File: src/rtl/bus_arbiter.sv
`default_nettype none
// ============================================================================
//  Module      : bus_arbiter
//  Description : Round-robin arbiter/crossbar between the per-device transmit
//                FIFOs and the per-device receive FIFOs of the shared bus.
//                Pops one packet at a time from a pending source, decodes the
//                destination ID in its top byte, and pushes it into the
//                destination receive FIFO. A broadcast ID pushes it into every
//                receive FIFO except the sender's.
//  Ports       : clk     - clock, all logic on the rising edge
//                rst     - asynchronous, active-low reset
//                pndng   - per-source "FIFO non-empty" flags
//                D_pop   - per-source head words (first-word-fall-through)
//                pop     - per-source one-cycle pop strobes
//                full    - per-destination "receive FIFO full" flags
//                push    - per-destination one-cycle push strobes
//                D_push  - packet shared by all receive FIFOs, qualified by push
//                busy    - high while a packet is held for delivery
//                drop    - one-cycle pulse when the held packet is discarded
//  Revision    : 1.0  initial release
// ============================================================================
module bus_arbiter #(
    parameter int          WIDTH   = 16,
    parameter int          DEPTH   = 8,
    parameter int          DEVICES = 4,
    parameter logic [7:0]  BCAST   = 8'hFF
) (
    input  logic                       clk,
    input  logic                       rst,
    input  logic [DEVICES-1:0]         pndng,
    input  logic [DEVICES*WIDTH-1:0]   D_pop,
    output logic [DEVICES-1:0]         pop,
    input  logic [DEVICES-1:0]         full,
    output logic [DEVICES-1:0]         push,
    output logic [WIDTH-1:0]           D_push,
    output logic                       busy,
    output logic                       drop
);

    localparam int C_SRC_W = (DEVICES > 1) ? $clog2(DEVICES) : 1;

    // Arbitration is disabled for parameter sets the packet format cannot
    // support (device IDs must fit in the 8-bit destination field, and the
    // packet must be wide enough to carry that field).
    localparam bit C_PARAMS_OK = (DEVICES >= 2) && (DEVICES <= 255) &&
                                 (WIDTH >= 9) && (DEPTH >= 1);

    typedef enum logic [0:0] {
        ST_IDLE = 1'b0,
        ST_SEND = 1'b1
    } state_t;

    state_t                 r_state;
    logic [WIDTH-1:0]       r_pkt;
    logic [C_SRC_W-1:0]     r_src;
    logic [C_SRC_W-1:0]     r_last;
    logic [DEVICES-1:0]     r_pop;
    logic [DEVICES-1:0]     r_push;
    logic [WIDTH-1:0]       r_dpush;
    logic                   r_busy;
    logic                   r_drop;

    // ------------------------------------------------------------------
    // Round-robin pick: the pending source with the smallest rotational
    // distance after the last granted index wins.
    // ------------------------------------------------------------------
    logic [C_SRC_W-1:0]     w_sel;
    logic                   w_found;
    int                     w_dist;
    int                     w_best;

    always_comb begin
        w_sel   = '0;
        w_dist  = 0;
        w_best  = DEVICES;
        for (int i = 0; i < DEVICES; i++) begin
            if (pndng[i]) begin
                w_dist = i - int'(r_last) - 1;
                if (w_dist < 0) begin
                    w_dist = w_dist + DEVICES;
                end
                if (w_dist < w_best) begin
                    w_best = w_dist;
                    w_sel  = C_SRC_W'(i);
                end
            end
        end
        w_found = (|pndng) && C_PARAMS_OK;
    end

    // Head word and pop strobe of the selected source.
    logic [WIDTH-1:0]       w_head;
    logic [DEVICES-1:0]     w_sel_oh;

    always_comb begin
        w_head   = '0;
        w_sel_oh = '0;
        for (int i = 0; i < DEVICES; i++) begin
            if (C_SRC_W'(i) == w_sel) begin
                w_head      = D_pop[i*WIDTH +: WIDTH];
                w_sel_oh[i] = 1'b1;
            end
        end
    end

    // ------------------------------------------------------------------
    // Destination decode of the held packet.
    // ------------------------------------------------------------------
    logic [7:0]             w_dest;
    logic                   w_is_bcast;
    logic                   w_dest_ok;
    logic [DEVICES-1:0]     w_src_oh;
    logic [DEVICES-1:0]     w_dest_oh;
    logic [DEVICES-1:0]     w_targets;
    logic                   w_blocked;

    always_comb begin
        w_dest     = r_pkt[WIDTH-1 -: 8];
        w_is_bcast = (w_dest == BCAST);
        w_dest_ok  = (int'(w_dest) < DEVICES) && (w_dest != 8'(r_src));
        w_src_oh   = '0;
        w_dest_oh  = '0;
        for (int i = 0; i < DEVICES; i++) begin
            w_src_oh[i]  = (C_SRC_W'(i) == r_src);
            w_dest_oh[i] = (8'(i) == w_dest);
        end
        w_targets = w_is_bcast ? ~w_src_oh : w_dest_oh;
        // A broadcast is all-or-nothing, so any full target blocks it.
        w_blocked = |(w_targets & full);
    end

    // ------------------------------------------------------------------
    // Control FSM; every output is a register.
    // ------------------------------------------------------------------
    always_ff @(posedge clk or negedge rst) begin
        if (!rst) begin
            r_state <= ST_IDLE;
            r_pkt   <= '0;
            r_src   <= '0;
            r_last  <= C_SRC_W'(DEVICES - 1);
            r_pop   <= '0;
            r_push  <= '0;
            r_dpush <= '0;
            r_busy  <= 1'b0;
            r_drop  <= 1'b0;
        end else begin
            r_pop  <= '0;
            r_push <= '0;
            r_drop <= 1'b0;
            case (r_state)
                ST_IDLE: begin
                    if (w_found) begin
                        r_pkt   <= w_head;
                        r_src   <= w_sel;
                        r_last  <= w_sel;
                        r_pop   <= w_sel_oh;
                        r_busy  <= 1'b1;
                        r_state <= ST_SEND;
                    end
                end
                ST_SEND: begin
                    if (w_is_bcast || w_dest_ok) begin
                        // Hold the packet (head-of-line) until targets drain.
                        if (!w_blocked) begin
                            r_push  <= w_targets;
                            r_dpush <= r_pkt;
                            r_busy  <= 1'b0;
                            r_state <= ST_IDLE;
                        end
                    end else begin
                        // Self-addressed or unknown destination.
                        r_drop  <= 1'b1;
                        r_busy  <= 1'b0;
                        r_state <= ST_IDLE;
                    end
                end
                default: begin
                    r_busy  <= 1'b0;
                    r_state <= ST_IDLE;
                end
            endcase
        end
    end

    assign pop    = r_pop;
    assign push   = r_push;
    assign D_push = r_dpush;
    assign busy   = r_busy;
    assign drop   = r_drop;

endmodule
`default_nettype wire

File: config.mk
export PLATFORM = ihp-sg13g2
export DESIGN_NAME = bus_arbiter
export DESIGN_NICKNAME = d
export VERILOG_FILES = /design/src/rtl/bus_arbiter.sv
export SDC_FILE = /design/constraint.sdc
export NUM_CORES = 1
export LEC_CHECK = 0
export BUFFER_PORTS_ARGS = -buffer_cell sg13g2_buf_2
export CAP_MARGIN = 15
export CORE_MARGIN = 24
export CORE_UTILIZATION = 50
export CTS_CLUSTER_DIAMETER = 100
export DETAILED_ROUTE_END_ITERATION = 8
export PLACE_DENSITY_LB_ADDON = 0.08
export SKIP_CTS_REPAIR_TIMING = 1
export SLEW_MARGIN = 0
export SYNTH_ARGS = -nofsm -noshare
export SYNTH_HDL_FRONTEND = slang
export SYNTH_SLANG_ARGS = --single-unit
File: constraint.sdc
create_clock -name clk -period 3.75 [get_ports clk]
set_input_delay 0.375 -clock clk [delete_from_list [all_inputs] [get_ports clk]]
set_output_delay 0.375 -clock clk [all_outputs]
set_load 0.02 [all_outputs]
* Word-level counts from Yosys, hierarchy flattened *
Cells that the tools add are included.

storage, ports and cells
  bits in registers = 47
  input bits = 74
  logic and storage cells = 101

cells by class
  mux-type cells = 44
  bitwise logic cells = 4
  equality and inequality tests = 13
  add/sub/neg operators = 12
  order comparisons = 9
  reductions and logical operators = 10

operator list
  operator                                             number
  two-way mux 32 bit                                   14
  < comparator 32 bit                                  3
  two-way mux 16 bit                                   4
  < comparator 32 x 4 -> 1 bit, second input constant  1
  two-way mux 4 bit                                    6
  adder 4 x 4 -> 5 bit, second input constant          4
  == test 2 x 8 -> 1 bit, first input constant         2
  < comparator 4 x 1 -> 1 bit, second input constant   4
  subtractor 3 x 2 -> 4 bit, second input constant     4
  two-way mux 1 bit                                    14
  == test 1 x 8 -> 1 bit, first input constant         1
  == test 2 bit, first input constant                  4
  == test 8 bit, second input constant                 1
  logical NOT 8 bit                                    1
  < comparator 8 x 3 -> 1 bit, second input constant   1
  two-way mux 2 bit                                    4
  != test 8 x 2 -> 1 bit                               1
  OR reduction 4 bit                                   2
  subtractor 1 x 2 -> 3 bit, first input constant      2
  subtractor 2 x 2 -> 3 bit, first input constant      2
  AND 4 bit                                            1
  == test 1 x 2 -> 1 bit, first input constant         2
  logical NOT 2 bit                                    2
  inverter 4 bit                                       1
  other kinds (8)                                      11

* Depth between registers and ports, before layout *
Gate-level depths: netlist (run 1).

  depth in word-level cells = 22
  mapped depth = 9

* Worst setup path before layout (run 1) *
OpenSTA, ideal clock, no wires.

  kind = register to register
  from = register r_pkt[15]
  to = register r_dpush[8], in the netlist D_push[8]
  buffers on the path = 2
  required time = 3628 ps
  cell stages (with the launch flop) = 9
  arrival time = 1441 ps
  slack = 2187 ps
  cells stage by stage = dfrbpq_1 -> buf_8 -> or4_1 -> nor3_2 -> a21o_2 -> nand2_2 -> nor4_2 -> buf_8 -> mux2_1

on the way
  longest elaborated chain between the ends = 6

RTL lines
  element                                 RTL line  RTL
  start, declared                         54        logic [WIDTH-1:0] r_pkt;
  start signal, assigned                  153       r_pkt <= w_head;
  == test 8 bit (tied with other cells)   119       w_is_bcast = (w_dest == BCAST);
  two-way mux 4 bit                       127       w_targets = w_is_bcast ? ~w_src_oh : w_dest_oh;
  AND 4 bit                               129       w_blocked = |(w_targets & full);
  OR reduction 4 bit                      129
  inverter 1 bit (no source line)         n/a
  AND reduction 3 bit (no source line) *  n/a
  end signal, assigned                    166       r_dpush <= r_pkt;
  end, declared                           59        logic [WIDTH-1:0] r_dpush;

Every way passes the cells marked *; elsewhere a longest branch is shown, timed or not.
A chain may end at the register's enable or synchronous reset.

* Worst setup path in the final report (run 1) *
  from = register r_pkt[9]
  to = register r_dpush[13], in the netlist D_push[13]

The elaborated chain is that of the path after synthesis.

==> run summary, run 1 <==
The run finished with clean final reports. Power spread over the standard cell area amounts to around 320 nW/um2. Adding up every negative setup slack in the final design gives 0 ns. The clock insertion delay at the later pin of the skew report came out at approximately 0.23 ns. The number of synthesized register bits came out at between 40 and 50. The number of diodes came out at 0. The clock skew came out at 0.00484 ns.

The number of DRC markers in iteration 0 came out at 113. The share of the Yosys chip area taken by registers is 53.2%. Setup repair after global routing left no endpoint under its margin. The peak ir drop on the vdd network came out at ~3.0 mV. The number of nets in the finished design came out at approximately 430. The wire length after detailed routing came out at between 10000 and 15000 um. The die width is approximately 140 um. CTS saw 47 sinks. Detailed routing placed a total of ~190 um of wire on Metal4. The number of vias after detailed routing is 2176. The detail-routed net length per standard cell is approximately 29 um.

The xor and xnor area share after synthesis came out at 0.670%. The highest routing layer actually used is Metal4. The number of buffer cells added on primary ports came out at 99.

STA puts the critical path data arrival time at 1.79 ns. The number of max-fanout violations in the final report came to 0. The synthesis-to-layout area growth came out at 24.9%.

For this run, the top clock speed supported by timing is between 0.5 and 0.6 GHz. At the end of routability-driven placement, the weighted congestion stood at slightly below 0.6. In this run the deepest clock path goes through 2 buffers. The clock tree root driver cell is sg13g2_buf_4. The tool flagged a number of max-cap violations equal to 0. The residual antenna-violating net count after detailed routing is 0. Once layout is complete, the utilization of the core stands at 67.2%. The share of the clock period used by the worst path is 44.8%. The minimum setup slack among reg-to-reg paths came out at approximately 2.1 ns. In this run, CTS created clock tree buffers numbering 9. In the final routing, the length of wire on Metal2 measures ~5400 um. Sorting the synthesized cells by area gives the leading types as sg13g2_dfrbpq_1 (53%), sg13g2_mux2_1 (7.5%), sg13g2_a22oi_1 (7.3%). The biggest area contributor in the post-synthesis netlist is sg13g2_dfrbpq_1.

The path class of the tightest hold or removal check is in2reg. In this run the worst setup path begins at r_pkt[9]. The number of nets produced by synthesis is just over 300. After clock tree synthesis, the clock-pin slew on the worst setup and hold paths is around 0.04 ns. Setup violations remaining at the end of the flow were counted as 0.

The number of H-tree branching levels came out at 3. The maximum fanout count along the critical path is 8. The fraction of synthesized cell area taken by the top area cell type is between 50% and 60%. The number of global-route vias before repair was around 2300. The synthesized netlist devotes around 22% of its cell area to compound gates.

The combinational family with the most area after synthesis is compound AO/OA/AOI/OAI gates. STA classifies the critical path startpoint as a register. For the pin with the worst max-slew slack, the measured transition is about 0.31 ns.

The global-route wire length before repair came out at between 15000 and 20000 um. The standard cell core area came out at approximately 8000 um2. TritonCTS built the clock tree.

Of the post-synthesis cell area, the part taken by muxes is under 10%. The count of mapped cells out of synthesis is roughly 230. The via-per-instance ratio is 6.15. The initial cell density of the core is between 50% and 60%. Fill cells in the final layout number between 400 and 500. The number of well-tap cells placed came out at 0. In this run the mean area of a mapped cell was ~19 um2.

The final max-slew violation count is 0. The standard-cell row count is 23. The HPWL after detailed placement came out at 8600 um. The synthesized area is between 4000 and 5000 um2. The startpoint identified for the worst register-to-register timing path is r_pkt[9]. The area share of and/or/nand/nor cells after synthesis came out at between 10 and 15%.

For this run, the number of Yosys warnings is 1. In this run the most critical hold path is launched from full[1]. The global route total overflow is 0. The die covers roughly 20000 um2. The die height came out at between 100 and 150 um. The initial antenna violation count is 0.

The setup path with the least slack is of type reg2reg. The maximum number of pins on one net before global-route repair is 9. The Metal3 routed wirelength came out at 4660 um. The analysis attributes to cell leakage a power of 196 nW. The critical path data required time came out at 3.86 ns. The first-pass iteration count of the detailed router is 4. The worst setup path is captured at a register. The number of hold violations in the final report was 0. Cells with a size suffix above 1 make up about 33% of the layout.

For this run, the total global-route usage over all layers was measured as under 10%. The post-layout minimum cycle time is 1.68 ns. The number of primary I/O pins is 100. For this run, design rule violations remaining after detail routing come to 0. The max-slew headroom at the worst pin came out at between 80% and 90%. The synthesized netlist contains 29 unique library cells.
-- Yosys cell counts --
| master | number |
|---|---|
| sg13g2_and2_1 | 6 |
| sg13g2_nor2_2 | 1 |
| sg13g2_a221oi_1 | 1 |
| sg13g2_a21o_1 | 12 |
| sg13g2_buf_8 | 2 |
| sg13g2_nand2_2 | 1 |
| sg13g2_dfrbpq_1 | 47 |
| sg13g2_nor3_2 | 1 |
| sg13g2_nor2_1 | 6 |
| sg13g2_o21ai_1 | 23 |
| sg13g2_a21o_2 | 1 |
| sg13g2_nand3b_1 | 1 |
| sg13g2_nand2_1 | 7 |
| sg13g2_xnor2_1 | 2 |
| sg13g2_mux2_1 | 18 |
| sg13g2_buf_2 | 1 |
| sg13g2_or2_1 | 2 |
| sg13g2_mux2_2 | 5 |
| sg13g2_nor3_1 | 3 |
| sg13g2_buf_1 | 11 |
| sg13g2_nor4_2 | 1 |
| sg13g2_or4_1 | 2 |
| sg13g2_nand2b_1 | 1 |
| sg13g2_a22oi_1 | 29 |
| sg13g2_nor4_1 | 3 |
| sg13g2_a21oi_1 | 26 |
| sg13g2_nor2b_1 | 9 |
| sg13g2_inv_1 | 10 |
| sg13g2_nand4_1 | 2 |
-- per-stage QoR --
stage	cells	cell area, um2	hold slack (ns)	setup slack (ns)	total power, mW
final	354	5410	0.276	2.07	1.75
after global routing	354	5410	0.256	1.92	1.85
after CTS	354	5410	0.263	2.06	1.77
after detailed placement	344	5270	0.295	1.96	1.58
after global placement	344	5270	0.298	2.06	1.56
after floorplan	234	4330	0.291	2.19	1.39
-- logic make-up after synthesis --
| kind of cell | after synthesis |
|---|---|
| AO/OA/AOI/OAI | 92 |
| XOR/XNOR | 2 |
| multiplexers | 23 |
| flip-flops | 47 |
| AND/OR/NAND/NOR | 46 |
| buffers and inverters | 24 |
-- final timing paths --
kind,cells after the start,end
worst max-delay path,8,D_push[13]
worst min-delay path,2,push[1]
worst max register to register,8,D_push[13]
worst min register to register,2,busy
max in group asynchronous,5,D_push[8]
min in group asynchronous,1,r_pkt[2]
-- where the power goes --
part           internal [mW]  total, mW  switching [mW]
Sequential             0.945       1.03          0.0840
Combinational          0.257      0.534           0.277
Clock                 0.0889      0.191           0.101
Total                   1.29       1.75           0.462
-- critical path, cell delays in order (launching register included) --
cell and delay, ns:
sg13g2_dfrbpq_1 0.21, sg13g2_buf_1 0.16, sg13g2_nand4_1 0.15, sg13g2_nor2_2 0.14
sg13g2_a21o_2 0.12, sg13g2_nand2_2 0.10, sg13g2_nor4_2 0.21, sg13g2_buf_1 0.25
sg13g2_mux2_2 0.23
-- placed cells by master (no fill, tap or decap), types with 2 or more instances in the layout --
| master | n |
|---|---|
| sg13g2_buf_2 | 99 |
| sg13g2_dfrbpq_1 | 47 |
| sg13g2_a22oi_1 | 29 |
| sg13g2_a21oi_1 | 26 |
| sg13g2_buf_1 | 25 |
| sg13g2_o21ai_1 | 23 |
| sg13g2_mux2_1 | 18 |
| sg13g2_a21o_1 | 12 |
| sg13g2_inv_1 | 11 |
| sg13g2_nor2b_1 | 9 |
| sg13g2_buf_4 | 9 |
| sg13g2_nand2_1 | 7 |
| sg13g2_nor2_1 | 6 |
| sg13g2_and2_1 | 6 |
| sg13g2_mux2_2 | 5 |
| sg13g2_nor3_1 | 3 |
| sg13g2_nor4_1 | 3 |
| sg13g2_or4_1 | 2 |
| sg13g2_nand4_1 | 2 |
| sg13g2_xnor2_1 | 2 |
| sg13g2_or2_1 | 2 |
-- per-layer routing --
metal   up-vias  GRT usage, %
Metal5        -             0
Metal4        0             0
Metal3       29          11.6
Metal2     1005          17.0
Metal1     1142             -
-- final cells by class --
cell class              instances  area (um2)  share of cell area, %
clock buffers                   9         131                   2.41
clock inverters                 1        5.44                  0.101
inverters                      10        54.4                   1.01
multi-input cells             163        1840                   34.0
flip-flops and latches         47        2300                   42.6
repair buffers                124        1080                   20.0
-- registers in the layout (all words and copies together), names as in the netlist --
register,cells
D_push,16
busy,1
drop,1
pop,4
push,4
r_last,2
r_pkt,16
r_src,2
r_state,1
Power figures use the tool's default switching activity.
==> inputs of run 2 (changes only) <==
--- a/config.mk
+++ b/config.mk
@@ -8,7 +8,7 @@
 export BUFFER_PORTS_ARGS = -buffer_cell sg13g2_buf_2
 export CAP_MARGIN = 15
 export CORE_MARGIN = 24
-export CORE_UTILIZATION = 50
+export CORE_UTILIZATION = 45
 export CTS_CLUSTER_DIAMETER = 100
 export DETAILED_ROUTE_END_ITERATION = 8
 export PLACE_DENSITY_LB_ADDON = 0.08
==> constraint.sdc (replaced) <==
create_clock -name clk -period 1.5 [get_ports clk]
set_input_delay 0.15 -clock clk [delete_from_list [all_inputs] [get_ports clk]]
set_output_delay 0.15 -clock clk [all_outputs]
set_load 0.02 [all_outputs]
==> run summary, run 2 (synthesis gave the netlist of run 1 again) <==
The flow ran to the end, and the final reports show no timing, DRC or antenna violations. The power per cell area came out at 796 nW/um2 (+150%). The share of cells above drive strength 1 is 35.8% (+2.5 points).

The library cell used most frequently in the layout, excluding fill and tap cells, is sg13g2_buf_2. The share of the clock period used by the worst path came to 93.6% (+49 points). The detailed router used layers up to and including Metal5.

The first-pass iteration count of the detailed router is 4 (unchanged). The number of max-fanout violations in the final report came out at 0 (unchanged). The max-slew headroom at the worst pin was 85.3% (-2.3 points). The cell area after layout is 5710 um2 (+5.5%). The power consumption was 4.55 mW (+160%).

The clock skew came out at 0.00681 ns (+0.00196 ns). The number of hold violations in the final report came out at 0 (unchanged). The number of vias after detailed routing came out at 2229 (+2.4%).

The number of global-route vias before repair came out at 2361 (+1.6%). The area of all sequential standard cells came out at 2300 um2 (unchanged). The total CTS buffers came out at 9 (unchanged). The all-layer global routing usage is 6.93% (-0.075 points). The final estimated routing congestion in global placement is 0.586 (about the same). The routed length on Metal4 was 103 um (-45%). The number of failing setup endpoints in the final timing report came out at 0 (unchanged). The post-detailed-route DRC marker count is 0 (unchanged). The die width came out at 146 um (+3.6%).

The die height came to 146 um (+3.6%). The number of clock sinks seen by CTS came to 47 (unchanged). The initial antenna violation count is 0 (unchanged). The number of nets in the finished design is 449 (+4.7%). The placement-stage cell area is 5460 um2 (+3.5%). The die area is 21300 um2 (+7.3%). The class of the most critical hold timing path is in2reg.

The residual antenna-violating net count after detailed routing came out at 0 (unchanged). The share of the core filled with cells is 61.7% (-5.5 points). The via-per-instance ratio is 5.96 (-3.0%). By startpoint and endpoint, the worst setup path is classified as reg2reg.

The clock insertion delay at the later pin of the skew report came out at 0.23 ns (about the same). The global route total overflow came to 0 (unchanged). The global-route wire length before repair is 16300 um (+6.4%).

The standard cell core area is 9250 um2 (+15%). The synthesis-to-layout area growth came out at 31.8%. The reported leakage power came to 256 nW (+31%). The final max-slew violation count came out at 0 (unchanged). The detailed-routing wirelength on Metal2 came to 5560 um (+3.3%). The number of well-tap cells placed came out at 0 (unchanged). The number of primary I/O pins came out at 100 (unchanged). The filler cell count in the final layout is 500 (+20%).

The maximum clock frequency is 0.712 GHz (+20%). The area of the multi-input gates came out at 1860 um2 (+1.2%). The top cell types in the final layout, fill and taps aside, are sg13g2_buf_2 (106), sg13g2_dfrbpq_1 (47), sg13g2_buf_1 (32), sg13g2_a22oi_1 (29), sg13g2_a21oi_1 (24). The worst endpoint data arrival time was 1.52 ns (-0.27 ns). The post-layout minimum cycle time came out at 1.40 ns (-0.276 ns). STA classifies the critical path endpoint as a register. The standard-cell row count was 25 (+8.7%). The maximum number of pins on one net before global-route repair came out at 9 (unchanged). The final worst hold slack was 0.0422 ns (-0.234 ns). The number of H-tree branching levels came out at 3 (unchanged). The count of maximum capacitance violations is 0 (unchanged). The post-layout worst setup margin came out at 0.0953 ns (-1.97 ns). The number of DRC markers in iteration 0 came out at 186 (+65%). The HPWL after detailed placement is 9080 um (+5.6%). The wire length after detailed routing came out at 10900 um (+6.9%). The initial cell density of the core is 46.8% (-7.0 points).

The number of diodes came out at 0 (unchanged). The worst-margin pin slew is 0.370 ns (+0.0578 ns). The worst-case setup slack after placement came out at 0.0684 ns (-1.89 ns). Setup repair after global routing left no endpoint under its margin. The Metal3 routed wirelength is 5240 um (+12%). STA classifies the critical path startpoint as a register. Clock tree synthesis selected as its root buffer the cell sg13g2_buf_4.

The clock edge transition at the registers on the reported setup and hold paths came to 0.05 ns (about the same). The maximum number of buffers from clock root to sink is 2 (unchanged). TritonCTS built the clock tree. The critical path data required time was 1.62 ns (-2.24 ns). The number of buffer cells added on primary ports is 99 (unchanged). The maximum fanout count along the critical path came to 3 (-5). The peak ir drop on the vdd network came to 11.6 mV (+290%). The detail-routed net length per standard cell was 29.3 um (+1.2%).
## run 2: final cells by class
| cell class | instances | area share (%) |
|---|---|---|
| sequential | 47 | 40.3 |
| timing repair buffer | 144 | 23.8 |
| clock buffer | 9 | 2.29 |
| clock inverter | 1 | 0.0953 |
| multi-input combinational | 163 | 32.6 |
| inverter | 10 | 0.953 |
## run 2: path summary, 6_finish.rpt
path | slack (ns) | cells after the start | endpoint | startpoint
worst max-delay path | 0.1 | 8 | D_push[13] | r_pkt[13]
worst min register to register | 0.31 | 2 | busy | busy
min in group asynchronous | 0.11 | 1 | D_push[3] | rst
worst min-delay path | 0.04 | 2 | push[1] | full[1]
max in group asynchronous | 0.92 | 3 | r_pkt[14] | rst
worst max register to register | 0.1 | 8 | D_push[13] | r_pkt[13]
## run 2: per-stage QoR
| stage | instances | setup TNS, ns |
|---|---|---|
| after floorplan | 234 | -0.143 |
| after global placement | 359 | 0 |
| after detailed placement | 359 | 0 |
| after CTS | 369 | 0 |
| after global routing | 374 | 0 |
| final | 374 | 0 |
## run 2: power breakdown
group | total, mW | internal (mW) | switching (mW)
logic | 1.47 | 0.732 | 0.734
registers | 2.59 | 2.36 | 0.224
clock network | 0.493 | 0.223 | 0.270
## run 2: critical path, cell delays in order (launching register included)
cell and delay, ns:
sg13g2_dfrbpq_1 0.20, sg13g2_or4_1 0.24, sg13g2_nor3_2 0.09, sg13g2_a21o_2 0.14, sg13g2_nand2_2 0.06, sg13g2_nor4_2 0.18
sg13g2_buf_8 0.13, sg13g2_buf_2 0.08, sg13g2_mux2_2 0.17
## run 2: routing by layer
layer,GRT usage (%),vias to the layer above
Metal3,11.9,30
Metal1,-,1179
Metal4,0,4
Metal5,0,-
Metal2,16.2,1016
==> inputs of run 3 (changes only) <==
--- a/config.mk
+++ b/config.mk
@@ -8,7 +8,7 @@
 export BUFFER_PORTS_ARGS = -buffer_cell sg13g2_buf_2
 export CAP_MARGIN = 15
 export CORE_MARGIN = 24
-export CORE_UTILIZATION = 45
+export CORE_UTILIZATION = 35
 export CTS_CLUSTER_DIAMETER = 100
 export DETAILED_ROUTE_END_ITERATION = 8
 export PLACE_DENSITY_LB_ADDON = 0.08
==> run summary, run 3 (synthesis gave the netlist of run 1 again) <==
The run finished with clean final reports. The maximum clock frequency came out at 0.700 GHz (-1.7%). TritonCTS built the clock tree. The number of DRC markers in iteration 0 came out at 103 (-45%). The non-filler instance count after layout is 377 (+0.80%). The slowest cell on the critical path is sg13g2_or4_1. The post-layout minimum cycle time came out at 1.43 ns (+0.0237 ns). The number of H-tree branching levels is 3 (unchanged). The count of buffering cells on the critical path with inverters included came to 2 (unchanged).

The via-per-instance ratio is 5.83 (-2.2%). The max-slew headroom at the worst pin came to 89.2% (+4.0 points). The synthesis-to-layout area growth came out at 30.4%. The standard-cell row count came out at 28 (+12%). The maximum number of pins on one net before global-route repair came out at 9 (unchanged). The critical path data required time came out at 1.61 ns (about the same). The min-delay analysis places its worst path in the category in2reg. The worst setup path is of the reg2reg kind. The worst endpoint data arrival time came out at 1.54 ns (+0.02 ns). The count of maximum capacitance violations is 0 (unchanged). The share of the clock period used by the worst path came out at 95.2% (+1.6 points). The all-layer global routing usage is 6.05% (-0.88 points). The clock tree root driver cell is sg13g2_buf_4.

The number of primary I/O pins is 100 (unchanged). The initial antenna violation count came out at 0 (unchanged). The detail-routed net length per standard cell is 29.6 um (+1.1%).

The number of failing setup endpoints in the final timing report was 0 (unchanged). The worst setup path is launched from a register. The maximum fanout count along the critical path was 6 (+3). The number of clock sinks seen by CTS is 47 (unchanged). The clock insertion delay at the later pin of the skew report came out at 0.23 ns (about the same). The die height is 159 um (+9.0%). Broken down by cell family, the worst path's largest delay share belongs to simple AND/OR/NAND/NOR gates. The final estimated routing congestion in global placement came to 0.570 (-2.7%). The worst-margin pin slew is 0.270 ns (-0.0995 ns). The peak ir drop on the vdd network was 7.06 mV (-39%). The detailed-routing wirelength on Metal2 came out at 5360 um (-3.6%).

The number of well-tap cells placed is 0 (unchanged). The first-pass iteration count of the detailed router is 4 (unchanged). The library cells used most frequently in the layout, excluding fill and tap cells, are sg13g2_buf_2 (110), sg13g2_dfrbpq_1 (46), sg13g2_buf_1 (34), sg13g2_a22oi_1 (29), sg13g2_a21oi_1 (26). The power consumption is 4.49 mW (-1.2%). The minimum setup slack among reg-to-reg paths came out at 0.07 ns (-0.02 ns). The detailed router used layers up to and including Metal4. The number of global-route vias before repair is 2442 (+3.4%). The standard cell core area came out at 11700 um2 (+27%). The total CTS buffers was 9 (unchanged). The number of vias after detailed routing is 2197 (-1.4%).

The number of hold violations in the final report came out at 0 (unchanged). The die width came out at 159 um (+9.0%). The reported leakage power came out at 411 nW (+61%). The number of buffer cells added on primary ports was 99 (unchanged). STA classifies the critical path endpoint as a register.

Setup repair after global routing left no endpoint under its margin. Walking the worst path, the cells encountered are or4_1 -> nor3_2 -> a21o_2 -> nand2_2 -> nor4_2 -> buf_8 -> buf_2 -> mux2_2. The final max-slew violation count is 0 (unchanged). The initial cell density of the core is 36.9% (-9.9 points).

The clock skew came out at 0.00670 ns (-0.000105 ns). The number of max-fanout violations in the final report was 0 (unchanged). The wire length after detailed routing came out at 11200 um (+1.9%). The routed length on Metal4 came out at 88 um (-15%).

The global-route wire length before repair is 17000 um (+4.4%). The post-detailed-route DRC marker count came out at 0 (unchanged). The maximum number of buffers from clock root to sink came out at 2 (unchanged). The global route total overflow is 0 (unchanged). The number of nets in the finished design is 452 (+0.67%). The residual antenna-violating net count after detailed routing is 0 (unchanged). The clock edge transition at the registers on the reported setup and hold paths is 0.05 ns (about the same). The biggest cell delay along the critical path came out at 0.23 ns (about the same). The number of diodes is 0 (unchanged).

The power per cell area came to 795 nW/um2 (-0.14%). Leaving out fill and tap cells, the most frequent cell in the layout is sg13g2_buf_2. The HPWL after detailed placement came to 9310 um (+2.6%). The share of cells above drive strength 1 came out at 35.3% (-0.55 points).

The cell total after placement was 361 (+0.56%). The die area is 25400 um2 (+19%). The Metal3 routed wirelength came out at 5700 um (+8.9%).
run 3: changes by cell type in the layout (fill, tap and decap cells not counted), sizes merged:
cell / change
buf: +3
run 3: power breakdown:
part           switching [mW]  internal [mW]  total (mW)
sequential              0.208           2.36        2.57
clock                   0.267          0.223       0.490
combinational           0.716          0.711        1.43
run 3: area by class of cell:
type                            instances  area, um2
Clock inverter                          1       5.44
Multi-Input combinational cell        163       1840
Timing Repair Buffer                  147       1320
Fill cell                             712       6090
Sequential cell                        47       2300
Clock buffer                            9        131
Inverter                               10       54.4
run 3: per-layer routing:
metal   track usage (%)  vias up
Metal4                0        0
Metal1                -     1185
Metal2             13.6      994
Metal5                0        -
Metal3             10.8       18
run 3: final timing paths:
kind,from,end,cells after the start
setup / recovery,r_pkt[11],D_push[12],8
hold / removal,full[1],push[1],2
setup reg to reg,r_pkt[11],D_push[12],8
hold reg to reg,busy,busy,2
max in group asynchronous,rst,D_push[12],3
min in group asynchronous,rst,D_push[4],1
run 3: through the flow:
step	hold WS, ns	setup TNS [ns]	utilization (%)	instance area, um2	worst slack (ns)
final	0.0407	0	48.1	5650	0.0716
after global routing	0.0136	0	48.1	5650	0.0100
after CTS	0.0278	-0.00897	47.6	5580	-0.00575
after detailed placement	0.278	0	46.4	5450	0.0171
after global placement	0.284	0	46.4	5450	0.0468
after floorplan	0.210	-0.143	-	4330	-0.0143
